**src/rtl/alu_pkg.sv**
```systemverilog
`default_nettype none
// ============================================================================
//  Module      : alu_pkg
//  Description : Shared constants for the ALU issue stage.
//                - 4-bit ALU operation codes
//                - instruction opcode / funct field values
//                - issue-stage state encoding
//                - immediate extension helper
//  Revision    : 1.0 - initial release
// ============================================================================
package alu_pkg;

    // ALU operation codes driven on alu_op
    localparam logic [3:0] ALU_AND     = 4'b0000;
    localparam logic [3:0] ALU_OR      = 4'b0001;
    localparam logic [3:0] ALU_ADD     = 4'b0010;
    localparam logic [3:0] ALU_SUB     = 4'b0110;
    localparam logic [3:0] ALU_SLT     = 4'b0111;
    localparam logic [3:0] ALU_NOR     = 4'b1100;
    localparam logic [3:0] ALU_ILLEGAL = 4'b1111;

    // Opcode field instr[31:26]
    localparam logic [5:0] OP_RTYPE = 6'b000000;
    localparam logic [5:0] OP_BEQ   = 6'b000100;
    localparam logic [5:0] OP_ADDI  = 6'b001000;
    localparam logic [5:0] OP_SLTI  = 6'b001010;
    localparam logic [5:0] OP_ANDI  = 6'b001100;
    localparam logic [5:0] OP_ORI   = 6'b001101;
    localparam logic [5:0] OP_LW    = 6'b100011;
    localparam logic [5:0] OP_SW    = 6'b101011;

    // Funct field instr[5:0] for R-type
    localparam logic [5:0] FN_ADD = 6'b100000;
    localparam logic [5:0] FN_SUB = 6'b100010;
    localparam logic [5:0] FN_AND = 6'b100100;
    localparam logic [5:0] FN_OR  = 6'b100101;
    localparam logic [5:0] FN_NOR = 6'b100111;
    localparam logic [5:0] FN_SLT = 6'b101010;

    // Issue-stage states; IDLE is all-zero so reset lands there directly
    typedef logic [1:0] state_t;
    localparam state_t ST_IDLE = 2'd0;
    localparam state_t ST_EXEC = 2'd1;
    localparam state_t ST_DONE = 2'd2;

    // 16-bit immediate to 32 bits, sign- or zero-extended
    function automatic logic [31:0] ext_imm(input logic [15:0] imm, input logic sext);
        return sext ? {{16{imm[15]}}, imm} : {16'h0000, imm};
    endfunction

endpackage : alu_pkg
`default_nettype wire

```
**src/rtl/alu_decode.sv**
```systemverilog
`default_nettype none
// ============================================================================
//  Module      : alu_decode
//  Description : Combinational instruction decoder for the ALU issue stage.
//  Ports       : instr_i      - 32-bit instruction word
//                alu_op_o     - 4-bit ALU operation
//                imm_sel_o    - 1: operand B is the immediate, 0: rt_data
//                sext_o       - 1: sign-extend immediate, 0: zero-extend
//                is_branch_o  - instruction is beq
//                illegal_o    - opcode/funct not recognised
//  Revision    : 1.0 - initial release
// ============================================================================
module alu_decode
    import alu_pkg::*;
(
    input  logic [31:0] instr_i,
    output logic [3:0]  alu_op_o,
    output logic        imm_sel_o,
    output logic        sext_o,
    output logic        is_branch_o,
    output logic        illegal_o
);

    logic [5:0] w_opcode;
    logic [5:0] w_funct;
    logic       w_unused_fields;

    assign w_opcode        = instr_i[31:26];
    assign w_funct         = instr_i[5:0];
    // Register specifiers and immediate are consumed by the issue stage
    assign w_unused_fields = ^instr_i[25:6];

    // Everything defaults to illegal; each recognised encoding clears it
    always_comb begin
        alu_op_o    = ALU_ILLEGAL;
        imm_sel_o   = 1'b0;
        sext_o      = 1'b0;
        is_branch_o = 1'b0;
        illegal_o   = 1'b1;
        case (w_opcode)
            OP_RTYPE: begin
                illegal_o = 1'b0;
                case (w_funct)
                    FN_AND:  alu_op_o = ALU_AND;
                    FN_OR:   alu_op_o = ALU_OR;
                    FN_ADD:  alu_op_o = ALU_ADD;
                    FN_SUB:  alu_op_o = ALU_SUB;
                    FN_SLT:  alu_op_o = ALU_SLT;
                    FN_NOR:  alu_op_o = ALU_NOR;
                    default: illegal_o = 1'b1;
                endcase
            end
            OP_LW, OP_SW, OP_ADDI: begin
                alu_op_o  = ALU_ADD;
                imm_sel_o = 1'b1;
                sext_o    = 1'b1;
                illegal_o = 1'b0;
            end
            OP_SLTI: begin
                alu_op_o  = ALU_SLT;
                imm_sel_o = 1'b1;
                sext_o    = 1'b1;
                illegal_o = 1'b0;
            end
            OP_ANDI: begin
                alu_op_o  = ALU_AND;
                imm_sel_o = 1'b1;
                illegal_o = 1'b0;
            end
            OP_ORI: begin
                alu_op_o  = ALU_OR;
                imm_sel_o = 1'b1;
                illegal_o = 1'b0;
            end
            OP_BEQ: begin
                alu_op_o    = ALU_SUB;
                is_branch_o = 1'b1;
                illegal_o   = 1'b0;
            end
            default: ;
        endcase
    end

endmodule : alu_decode
`default_nettype wire

```
**src/rtl/alu_issue.sv**
```systemverilog
`default_nettype none
// ============================================================================
//  Module      : alu_issue
//  Description : Single-entry ALU issue stage. Accepts one instruction,
//                drives a registered operation to an external combinational
//                ALU, captures its result and offers it on a valid/ready
//                output handshake. Counts retired instructions.
//  Ports       : clk, rst_n             - clock, async active-low reset
//                in_valid/in_ready      - instruction accept handshake
//                instr, rs_data, rt_data- instruction and operands
//                alu_op/alu_a/alu_b     - registered ALU drive
//                alu_result/alu_zero    - combinational ALU return
//                out_valid/out_ready    - result handshake
//                out_result, out_zero, out_branch, out_illegal - result
//                retired                - wrapping retired-instruction count
//  Revision    : 1.0 - initial release
// ============================================================================
module alu_issue
    import alu_pkg::*;
#(
    parameter int CNT_W = 16
) (
    input  logic                clk,
    input  logic                rst_n,
    input  logic                in_valid,
    output logic                in_ready,
    input  logic [31:0]         instr,
    input  logic signed [31:0]  rs_data,
    input  logic signed [31:0]  rt_data,
    output logic [3:0]          alu_op,
    output logic [31:0]         alu_a,
    output logic [31:0]         alu_b,
    input  logic [31:0]         alu_result,
    input  logic                alu_zero,
    output logic                out_valid,
    input  logic                out_ready,
    output logic [31:0]         out_result,
    output logic                out_zero,
    output logic                out_branch,
    output logic                out_illegal,
    output logic [CNT_W-1:0]    retired
);

    state_t            state_q, state_d;
    logic [3:0]        alu_op_q;
    logic [31:0]       alu_a_q, alu_b_q;
    logic              branch_q, illegal_q;
    logic [31:0]       out_result_q;
    logic              out_zero_q, out_branch_q, out_illegal_q;
    logic [CNT_W-1:0]  retired_q;

    logic [3:0]        w_dec_op;
    logic              w_imm_sel, w_sext, w_is_branch, w_illegal;
    logic [31:0]       w_a_dec, w_b_dec;
    logic              w_accept, w_capture, w_retire;

    alu_decode u_decode (
        .instr_i     (instr),
        .alu_op_o    (w_dec_op),
        .imm_sel_o   (w_imm_sel),
        .sext_o      (w_sext),
        .is_branch_o (w_is_branch),
        .illegal_o   (w_illegal)
    );

    // Illegal instructions present zero operands so the ALU sees no stale data
    assign w_a_dec = w_illegal ? 32'h0 : rs_data;
    assign w_b_dec = w_illegal ? 32'h0 :
                     (w_imm_sel ? ext_imm(instr[15:0], w_sext) : rt_data);

    assign w_accept  = (state_q == ST_IDLE) && in_valid;
    assign w_capture = (state_q == ST_EXEC);
    assign w_retire  = (state_q == ST_DONE) && out_ready;

    always_comb begin
        state_d = state_q;
        case (state_q)
            ST_IDLE: if (in_valid)  state_d = ST_EXEC;
            ST_EXEC:                state_d = ST_DONE;
            ST_DONE: if (out_ready) state_d = ST_IDLE;
            default:                state_d = ST_IDLE;
        endcase
    end

    always_ff @(posedge clk or negedge rst_n) begin
        if (!rst_n) begin
            state_q       <= ST_IDLE;
            alu_op_q      <= 4'h0;
            alu_a_q       <= 32'h0;
            alu_b_q       <= 32'h0;
            branch_q      <= 1'b0;
            illegal_q     <= 1'b0;
            out_result_q  <= 32'h0;
            out_zero_q    <= 1'b0;
            out_branch_q  <= 1'b0;
            out_illegal_q <= 1'b0;
            retired_q     <= '0;
        end else begin
            state_q <= state_d;
            if (w_accept) begin
                alu_op_q  <= w_dec_op;
                alu_a_q   <= w_a_dec;
                alu_b_q   <= w_b_dec;
                branch_q  <= w_is_branch;
                illegal_q <= w_illegal;
            end
            if (w_capture) begin
                out_result_q  <= alu_result;
                out_zero_q    <= alu_zero;
                out_branch_q  <= branch_q & alu_zero;
                out_illegal_q <= illegal_q;
            end
            // Natural wrap from all-ones to zero
            if (w_retire) begin
                retired_q <= retired_q + CNT_W'(1);
            end
        end
    end

    assign in_ready    = (state_q == ST_IDLE);
    assign out_valid   = (state_q == ST_DONE);
    assign alu_op      = alu_op_q;
    assign alu_a       = alu_a_q;
    assign alu_b       = alu_b_q;
    assign out_result  = out_result_q;
    assign out_zero    = out_zero_q;
    assign out_branch  = out_branch_q;
    assign out_illegal = out_illegal_q;
    assign retired     = retired_q;

endmodule : alu_issue
`default_nettype wire

```
**config.mk**
```make
export PLATFORM = asap7
export DESIGN_NAME = alu_issue
export DESIGN_NICKNAME = d
export VERILOG_FILES = /design/src/rtl/alu_pkg.sv /design/src/rtl/alu_decode.sv /design/src/rtl/alu_issue.sv
export SDC_FILE = /design/constraint.sdc
export NUM_CORES = 1
export LEC_CHECK = 0
export BUFFER_PORTS_ARGS = -buffer_cell BUFx2_ASAP7_75t_R
export CORE_ASPECT_RATIO = 1.1
export CORE_MARGIN = 1
export CORE_UTILIZATION = 50
export CORNER = BC
export CTS_BUF_LIST = BUFx16f_ASAP7_75t_R
export DETAILED_ROUTE_END_ITERATION = 6
export GPL_ROUTABILITY_DRIVEN = 0
export GPL_TIMING_DRIVEN = 1
export PLACE_DENSITY = 0.85
export SLEW_MARGIN = 20
export SYNTH_ARGS = -nofsm -noshare
export SYNTH_HDL_FRONTEND = slang
export SYNTH_SLANG_ARGS = --single-unit
export TNS_END_PERCENT = 10
```
**constraint.sdc**
```tcl
# times in ps, capacitances in fF
create_clock -name clk -period 280 [get_ports clk]
set_clock_uncertainty 15 [all_clocks]
set_input_delay 14 -clock clk [delete_from_list [all_inputs] [get_ports clk]]
set_output_delay 14 -clock clk [all_outputs]
set_load 3 [all_outputs]
```
==> impl_metrics.py, run 1 <==
metrics = {
    "critical_path": {
        "cp-end-kind": "flip-flop",
        "critPathLaunchType": "flip-flop",
        "crit_arrival_ps": 289,
        "path_class": "reg2reg",
        "path_max_fanout": 51,
        "r2r-end": "alu_a[12]$_DFFE_PN0P_",
        "endpoint": "alu_a[12]$_DFFE_PN0P_",
        "crit_top_cell": "BUFx2",
        "r2r_cells": 9,
        "worst_path_largest_cell_delay_ps": 42,
        "crit_slowest_cell": "DFFASRHQNx1",
        "worstReg2RegStart": "state_q[1]$_DFFE_PN0P_",
        "worstSetupStartpoint": "state_q[1]$_DFFE_PN0P_",
        "required_ps": 303,
        "path_cells": "BUFx5, AND2x2, NAND2x2, BUFx2, INVx2, OA211x2, BUFx6f, AO22x1, BUFx2",
        "regToRegSetupSlack_ps": 14,
    },
    "drt": {
        "drtAntennaViolNets": 0,
        "via_per_inst": 6.483,
        "wl_per_cell_um": 2.118,
        "drc_errors": 0,
        "m2_length_um": 770,
        "routed_wl_mm": 2.745,
        "m4_length_um": 441,
        "wl_m3_mm": 1.404,
        "drt_first_pass_iters": 4,
        "initialDrtViolationCount": 339,
        "vias": 8402,
    },
    "synth": {
        "synth_cell_type_count": 31,
        "synthCells": 554,
        "async_reset_ff_share_pct": 100.0,
        "seq_area_frac_synth_pct": 56.24,
        "synth_xor_area_share_pct": 2.726,
        "synth_fa_ha_area_share_pct": 0,
        "synth_compound_area_share_pct": 19.98,
        "synthSimpleGateAreaFrac_pct": 11.13,
        "yosysMostFrequentCell": "INVx1",
        "syn_area_per_cell_um2": 0.1496,
        "ys_seq_elements": 123,
        "ys.flop_type": "DFFASRHQNx1",
        "synth_comb_area_leader": "compound AO/OA/AOI/OAI gates",
        "synth.top_cells.by_area": "DFFASRHQNx1, AO22x1, AO21x1",
        "synthTopCellsByCount": "INVx1, DFFASRHQNx1, AO21x1",
        "ys_warn_count": 1,
        "yosys.area.top_type": "DFFASRHQNx1",
        "netlist_area_um2": 82.90,
        "synth_top_area_share_pct": 56.24,
    },
    "floorplanning": {
        "die_x_um": 14.28,
        "row_count": 49,
        "chipHeight_um": 15.51,
        "fp.dieArea_um2": 221.4,
        "core_um2": 161.5,
        "initial_core_util_pct": 51.35,
        "io_pins": 254,
    },
    "hold_path": {
        "min_path_cells": 5,
        "worstHoldPathType": "in2reg",
    },
    "layout": {
        "final.fill_count": 577,
        "layout.nets": 1320,
        "drive_above_1_share_pct": 49.83,
        "antennaDiodeCount": 0,
        "postLayoutCoreUtil_pct": 82.69,
        "design_area_um2": 133.5,
        "area_growth_pct": 61.04,
    },
    "timing": {
        "worstMarginPinSlew_ps": 169.4,
        "final.setup.tns_ps": 0,
        "finalCritPeriodShare_pct": 95.07,
        "relSlewSlack_pct": 47.07,
        "hold_viol_final": 0,
        "layout_min_cycle_time_ps": 266.2,
        "setup_viol": 0,
        "holdWs_ps": 0.9950,
        "max_freq_ghz": 3.757,
        "drv_slew": 0,
        "rsz0062_at_grt": "no",
    },
    "grt": {
        "grt.total_usage_pct": 13.17,
        "grt_pass1_wl_mm": 3.749,
        "grt_pass1_vias": 7461,
        "grt_max_degree": 71,
        "gr-total-overflow": 0,
    },
    "power_and_ir_drop": {
        "p_leak_uw": 0.06553,
        "p_total_uw": 2884,
        "p_per_area_nw_per_um2": 21600,
        "vdd_drop_max_v": 0.007512,
    },
    "status": {
        "status": "finished clean",
    },
    "clocking": {
        "cts_made_buffers": 17,
        "h-tree-depth": 4,
        "ctsRootBufferMaster": "BUFx16f",
        "insertion_delay_ps": 48,
        "clkTransAtPathRegs_ps": 9,
        "clk_path_buf_depth": 2,
        "cts_post_setup_buffers_inserted": 0,
        "cts_tree": "done",
        "cts.sinks": 123,
    },
    "placed_design": {
        "dpl-instance-area_um2": 107.5,
        "dpl.hpwl_mm": 1.409,
        "io_buffers": 243,
    },
    "job": {
        "cap_violations": 0,
    },
}
## registers in the layout, indices dropped and copies added, names as in the netlist, 2 cells and up
signal / flops
alu_a: 32
alu_b: 32
alu_op: 4
out_result: 32
retired: 16
state_q: 2
## cells in the final DEF, fill, tap and decap left out, types with 7 or more instances in the layout
master       instances
AND2x2              20
AND3x1              40
AO21x1              72
AO22x1              64
BUFx16f             17
BUFx2              512
DFFASRHQNx1        123
INVx1              132
INVx2               11
NOR2x1              12
OR3x1                7
OR4x1                8
TIEHIx1            123
XNOR2x2             13
## timing repair
item	CTS	global route
hold buffers	206	64
hold endpoints to repair	153	36
resized for setup	0	3
setup endpoints to repair	0	28
## metal layers
metal  track usage, %  up-vias  part of all wire [%]
M5              4.509        0                   4.7
M7                  0        -                     0
M4              6.552      138                    16
M2              27.46     4326                    28
M3              26.35      980                    51
M6                  0        0                     0
M1                  -     2958                     -
## cell type report
cell class / instances / area, µm² / area share [%]
clock buffers: 17 / 5.453 / 4.084
clock inverters: 13 / 0.8311 / 0.6225
inverters: 134 / 5.905 / 4.423
multi-input cells: 266 / 28.05 / 21.01
flip-flops and latches: 123 / 46.63 / 34.92
well taps: 98 / 2.858 / 2.140
tie cells: 123 / 5.380 / 4.030
repair buffers: 522 / 38.40 / 28.76
## report_power, final
part	switching, µW	internal, µW
Clock	320	569
Combinational	624	497
Sequential	84.6	788
Total	1030	1860
## worst min path at each step
| stage | startpoint | end | slack [ps] |
|---|---|---|---|
| after floorplan | rst_n | alu_a[0]$_DFFE_PN0P_ | -18 |
| after global placement | rs_data[28] | alu_a[28]$_DFFE_PN0P_ | 12 |
| after detailed placement | rs_data[25] | alu_a[25]$_DFFE_PN0P_ | 13 |
| after CTS | alu_result[25] | out_result[25]$_DFFE_PN0P_ | -23 |
| after global routing | alu_result[16] | out_result[16]$_DFFE_PN0P_ | 0.01 |
| final | alu_result[3] | out_result[3]$_DFFE_PN0P_ | 1 |
## worst max-delay path, delay by kind of cell, from the launching register on
family | cells | cell delay, ps
simple gates | 2 | 36
buf+inv | 5 | 89
compound gates | 2 | 60
flops | 1 | 42
## per-stage QoR
stage / cells / setup slack, ps
6_report: 1296 / 13.80
5_1_grt: 1296 / 6.908
4_1_cts: 1232 / 13.78
3_5_place_dp: 996 / 39.44
3_3_place_gp: 996 / 41.02
2_1_floorplan: 676 / 41.26
## logic make-up (layout without fill, tap and decap cells)
family	count (synthesis)	count (layout)
xor gates and xnor gates	14	14
other	1	123
and+or+nand+nor	101	101
buffers and inverters	164	686
DFF	123	123
AOI/OAI and AO/OA	151	151
No activity file was read; power rests on OpenSTA's default activity.
==> run 2: changes to the inputs <==
Settings changed: CORE_UTILIZATION 50 to 45, PLACE_DENSITY 0.85 to 0.79, SLEW_MARGIN 20 to 10.
==> run 2 against run 1 <==
  * The run now ends with negative hold slack unresolved
  * Die area is 9.6% higher
  * Utilization is 7.5 points lower
  * Register-to-register slack better by 7 ps
  * Global-route usage fell by 1.7 points
  * Worst hold slack got worse by 1.2 ps
  * Critical endpoint is now alu_a[28]$_DFFE_PN0P_
==> impl_metrics.py, run 2 (synthesis gave the netlist of run 1 again) <==
metrics = {
    "status": {
        "status": "complete, but fails checks",
        "violations": "negative hold slack",
    },
    "clocking": {
        "clk_path_buf_depth": 2,
        "ctsRootBufferMaster": "BUFx16f",
        "cts.sinks": 123,
        "h-tree-depth": 4,
        "cts_post_setup_buffers_inserted": 0,
        "cts_resized": 0,
        "cts_made_buffers": 17,
        "insertion_delay_ps": 45,
        "cts_tree": "done",
        "postCtsHoldBufs": 208,
        "clkTransAtPathRegs_ps": 10,
    },
    "layout": {
        "postLayoutCoreUtil_pct": 75.14,
        "final_common_cell": "BUFx2",
        "layout.nets": 1348,
        "final.fill_count": 769,
        "antennaDiodeCount": 0,
        "final_cell_mix": "BUFx2, INVx1, DFFASRHQNx1, TIEHIx1, AO21x1",
        "drive_above_1_share_pct": 51.06,
        "area_growth_pct": 64.25,
    },
    "drt": {
        "initialDrtViolationCount": 176,
        "via_per_inst": 6.182,
        "vias": 8234,
        "drc_errors": 0,
        "wl_per_cell_um": 1.873,
        "drt_first_pass_iters": 4,
        "routed_wl_mm": 2.495,
        "drtAntennaViolNets": 0,
    },
    "floorplanning": {
        "die_x_um": 14.94,
        "core_um2": 181.2,
        "initial_core_util_pct": 45.75,
        "chipHeight_um": 16.24,
        "fp.dieArea_um2": 242.6,
        "io_pins": 254,
        "row_count": 52,
    },
    "job": {
        "cap_violations": 0,
    },
    "timing": {
        "worstMarginPinSlew_ps": 148.1,
        "hold_viol_final": 1,
        "holdWs_ps": -0.1719,
        "finalCritPeriodShare_pct": 92.69,
        "drv_slew": 0,
        "layout_min_cycle_time_ps": 259.5,
        "final.setup.tns_ps": 0,
        "max_freq_ghz": 3.853,
        "rsz0062_at_grt": "no",
        "setup_viol": 0,
        "relSlewSlack_pct": 53.73,
    },
    "power_and_ir_drop": {
        "vdd_drop_max_v": 0.007367,
        "p_leak_uw": 0.06765,
        "p_per_area_nw_per_um2": 21550,
    },
    "grt": {
        "gr-total-overflow": 0,
        "grt_max_degree": 71,
        "grt_pass1_vias": 7183,
        "grt_pass1_wl_mm": 3.561,
        "grt.total_usage_pct": 11.44,
    },
    "placed_design": {
        "dpl.hpwl_mm": 1.445,
        "io_buffers": 243,
    },
    "critical_path": {
        "critPathLaunchType": "flip-flop",
        "r2r-end": "alu_a[28]$_DFFE_PN0P_",
        "regToRegSetupSlack_ps": 20,
        "worstReg2RegStart": "state_q[1]$_DFFE_PN0P_",
        "required_ps": 306,
        "crit_arrival_ps": 285,
        "path_class": "reg2reg",
        "path_max_fanout": 24,
        "cp-end-kind": "flip-flop",
        "r2r_cells": 8,
    },
    "hold_path": {
        "min_path_cells": 5,
        "worstHoldPathType": "in2reg",
        "min_from": "rs_data[1]",
        "min_to": "alu_a[1]$_DFFE_PN0P_",
    },
}
run 2: changes by cell type in the layout (fill, tap and decap cells not counted):
| cell | delta |
|---|---|
| BUFx3 | +1 |
| BUFx6f | +1 |
| INVx2 | -5 |
| BUFx5 | -1 |
| BUFx2 | +27 |
| INVx4 | +2 |
| INVx5 | +5 |
run 2: layout make-up:
| cell class | instances | area (µm²) | area share [%] |
|---|---|---|---|
| well taps | 104 | 3.033 | 2.227 |
| multi-input cells | 266 | 28.05 | 20.60 |
| flip-flops and latches | 123 | 46.63 | 34.24 |
| tie cells | 123 | 5.380 | 3.951 |
| clock buffers | 17 | 5.453 | 4.005 |
| repair buffers | 550 | 40.49 | 29.74 |
| clock inverters | 15 | 1.225 | 0.8995 |
| inverters | 134 | 5.905 | 4.337 |
run 2: stage by stage:
step           total power, µW  worst slack, ps  cell area [µm²]  cells
3_3_place_gp              1851            32.76            107.8   1003
3_5_place_dp              1858            31.59            107.8   1003
4_1_cts                   2891            23.17            129.7   1243
6_report                  2935            20.46            136.2   1332
5_1_grt                   3015            13.22            136.2   1332
2_1_floorplan             1549            41.26            88.24    676
run 2: metal layers:
layer,wire (µm),part of all wire (%),up-vias,GRT usage [%]
M2,770,31,4329,23.66
M1,-,-,3016,-
M3,1278,51,754,23.52
M6,0,0,0,0
M5,119,4.8,0,4.182
M7,0,0,-,0
M4,327,13,135,4.750
run 2: power breakdown:
| group | switching (µW) | internal, µW |
|---|---|---|
| sequential | 84.4 | 788 |
| clock | 347 | 581 |
| combinational | 616 | 519 |
run 2: worst max-delay path by stage:
stage                                 startpoint                 endpoint  slack (ps)  cells after the start
after floorplan           state_q[0]$_DFFE_PN0P_  retired[13]$_DFFE_PN0P_          41                      6
after global placement    state_q[1]$_DFFE_PN0P_  retired[13]$_DFFE_PN0P_          33                      5
after detailed placement  state_q[1]$_DFFE_PN0P_  retired[13]$_DFFE_PN0P_          32                      5
after CTS                 state_q[1]$_DFFE_PN0P_     alu_a[5]$_DFFE_PN0P_          23                      8
after global routing      state_q[1]$_DFFE_PN0P_    alu_a[29]$_DFFE_PN0P_          13                      8
final                     state_q[1]$_DFFE_PN0P_    alu_a[28]$_DFFE_PN0P_          20                      8
run 2: critical path, stage by stage, from the launching register on:
cell and delay [ps]:
DFFASRHQNx1 56, AND2x2 28, NAND2x2 9, BUFx2 14, INVx2 7, OA211x2 52
BUFx6f 28, AO22x1 24, BUFx2 15
==> run 3: changes to the inputs <==
Settings changed: CORE_UTILIZATION 45 to 54, PLACE_DENSITY 0.79 to 0.91.
Clock period 280 ps to 305 ps, I/O delays scaled along.
==> run 3 against run 2 <==
  * The flow now finishes without violations
  * Worst hold slack better by 1.6 ps
  * First-iteration DRC count is 73% higher
  * Die area decreased by 15%
  * Global-route usage grew 4.0 points
  * Utilization rose by 15 points
  * Setup slack improved by 12 ps
  * Sequential share of layout area increased by 0.50 points
  * Cell count fell by 2.0%
  * Sequential power down 7.6%
  * Via count increased by 7.7%
==> impl_metrics.py, run 3 (synthesis gave the netlist of run 1 again) <==
metrics = {
    "status": {
        "status": "finished clean",
    },
    "critical_path": {
        "r2r_cells": 9,
        "regToRegSetupSlack_ps": 32,
        "path_class": "reg2reg",
        "critPathLaunchType": "flip-flop",
        "path_max_fanout": 34,
        "worstReg2RegStart": "state_q[1]$_DFFE_PN0P_",
        "cp-end-kind": "flip-flop",
        "crit_arrival_ps": 300,
        "required_ps": 332,
        "r2r-end": "alu_a[26]$_DFFE_PN0P_",
    },
    "drt": {
        "m4_length_um": 535,
        "wl_m3_mm": 1.554,
        "drtAntennaViolNets": 0,
        "via_per_inst": 6.796,
        "wl_per_cell_um": 2.359,
        "drt_first_pass_iters": 4,
        "vias": 8869,
        "drc_errors": 0,
        "routed_wl_mm": 3.079,
        "m2_length_um": 789,
        "initialDrtViolationCount": 304,
    },
    "timing": {
        "worst_slack_ps": 32.42,
        "finalCritPeriodShare_pct": 89.37,
        "max_freq_ghz": 3.669,
        "holdWs_ps": 1.414,
        "worstMarginPinSlew_ps": 205.1,
        "final.setup.tns_ps": 0,
        "setup_viol": 0,
        "relSlewSlack_pct": 35.92,
        "rsz0062_at_grt": "no",
        "hold_viol_final": 0,
        "drv_slew": 0,
        "layout_min_cycle_time_ps": 272.6,
    },
    "grt": {
        "grt.total_usage_pct": 15.41,
        "grt_pass1_wl_mm": 4.024,
        "grt_pass1_vias": 7553,
        "m4_usage_pct": 8.008,
        "m3_usage_pct": 32.21,
        "grt_max_degree": 71,
        "top_usage_layer": "M3",
        "use_m2_pct": 29.93,
        "gr-total-overflow": 0,
    },
    "floorplanning": {
        "row_count": 47,
        "chipHeight_um": 14.99,
        "initial_core_util_pct": 55.49,
        "io_pins": 254,
        "fp.dieArea_um2": 207.1,
        "die_x_um": 13.81,
        "core_um2": 149.4,
    },
    "clocking": {
        "clk_path_buf_depth": 2,
        "cts.sinks": 123,
        "ctsRootBufferMaster": "BUFx16f",
        "cts_made_buffers": 17,
        "cts_tree": "done",
        "h-tree-depth": 4,
        "clkTransAtPathRegs_ps": 10,
        "cts_post_setup_buffers_inserted": 0,
        "insertion_delay_ps": 46,
    },
    "hold_path": {
        "min_from": "rt_data[29]",
        "min_path_cells": 5,
        "worstHoldPathType": "in2reg",
        "min_to": "alu_b[29]$_DFFE_PN0P_",
    },
    "layout": {
        "final_common_cell": "BUFx2",
        "final_cell_mix": "BUFx2, INVx1, DFFASRHQNx1, TIEHIx1, AO21x1",
        "area_growth_pct": 61.89,
        "seqCellArea_um2": 46.63,
        "multi_input_area_um2": 28.05,
        "antennaDiodeCount": 0,
        "final.fill_count": 475,
        "drive_above_1_share_pct": 49.96,
        "layout.nets": 1331,
    },
    "power_and_ir_drop": {
        "p_leak_uw": 0.06605,
        "vdd_drop_max_v": 0.007339,
        "p_per_area_nw_per_um2": 19960,
    },
    "job": {
        "cap_violations": 0,
    },
    "placed_design": {
        "dpl.hpwl_mm": 1.466,
        "io_buffers": 243,
        "dpl_worst_slack_ps": 65.20,
    },
}
==> run 3: power by group <==
| part | internal (µW) | total, µW | switching [µW] |
|---|---|---|---|
| clock network | 525 | 826 | 301 |
| logic | 459 | 1050 | 588 |
| registers | 724 | 806 | 82.8 |
==> run 3: metal layers <==
layer | vias up | share of wire, %
M1 | 2981 | -
M2 | 4561 | 26
M4 | 199 | 17
M3 | 1124 | 50
M7 | - | 0
M5 | 4 | 6.4
M6 | 0 | 0.097
==> run 3: stage by stage <==
stage	total power [µW]	instances	util (%)	cell area [µm²]
after detailed placement	1706	994	71.97	107.5
after global placement	1696	994	71.97	107.5
after floorplan	1422	676	-	88.24
after CTS	2594	1232	86.28	128.9
final	2679	1305	89.84	134.2
after global routing	2731	1305	89.84	134.2
==> run 3: worst max-delay path: stages (launching register included) <==
cell	delay [ps]
DFFASRHQNx1	45
BUFx3	27
AND2x2	24
NAND2x2	8
BUFx2	14
INVx2	7
OA211x2	46
BUFx6f	27
AO22x1	29
BUFx2	15
==> run 3: worst max path at each step <==
stage	from	endpoint	slack, ps	cells past startpoint
final	state_q[1]$_DFFE_PN0P_	alu_a[26]$_DFFE_PN0P_	32	9
after global routing	state_q[1]$_DFFE_PN0P_	alu_a[5]$_DFFE_PN0P_	28	9
after CTS	state_q[1]$_DFFE_PN0P_	alu_a[28]$_DFFE_PN0P_	43	9
after detailed placement	state_q[0]$_DFFE_PN0P_	retired[13]$_DFFE_PN0P_	65	6
after global placement	state_q[0]$_DFFE_PN0P_	retired[13]$_DFFE_PN0P_	66	6
after floorplan	state_q[0]$_DFFE_PN0P_	retired[13]$_DFFE_PN0P_	66	6
==> run 3: repair_timing <==
action / CTS / global route
resized for setup: 0 / 0
hold buffers: 206 / 73
hold endpoints to repair: 162 / 41
==> run 3: area by class of cell <==
class	instances	area share (%)
flip-flops and latches	123	34.74
multi-input cells	266	20.90
well taps	94	2.042
inverters	134	4.400
tie cells	123	4.009
clock inverters	15	0.6735
repair buffers	533	29.17
clock buffers	17	4.063
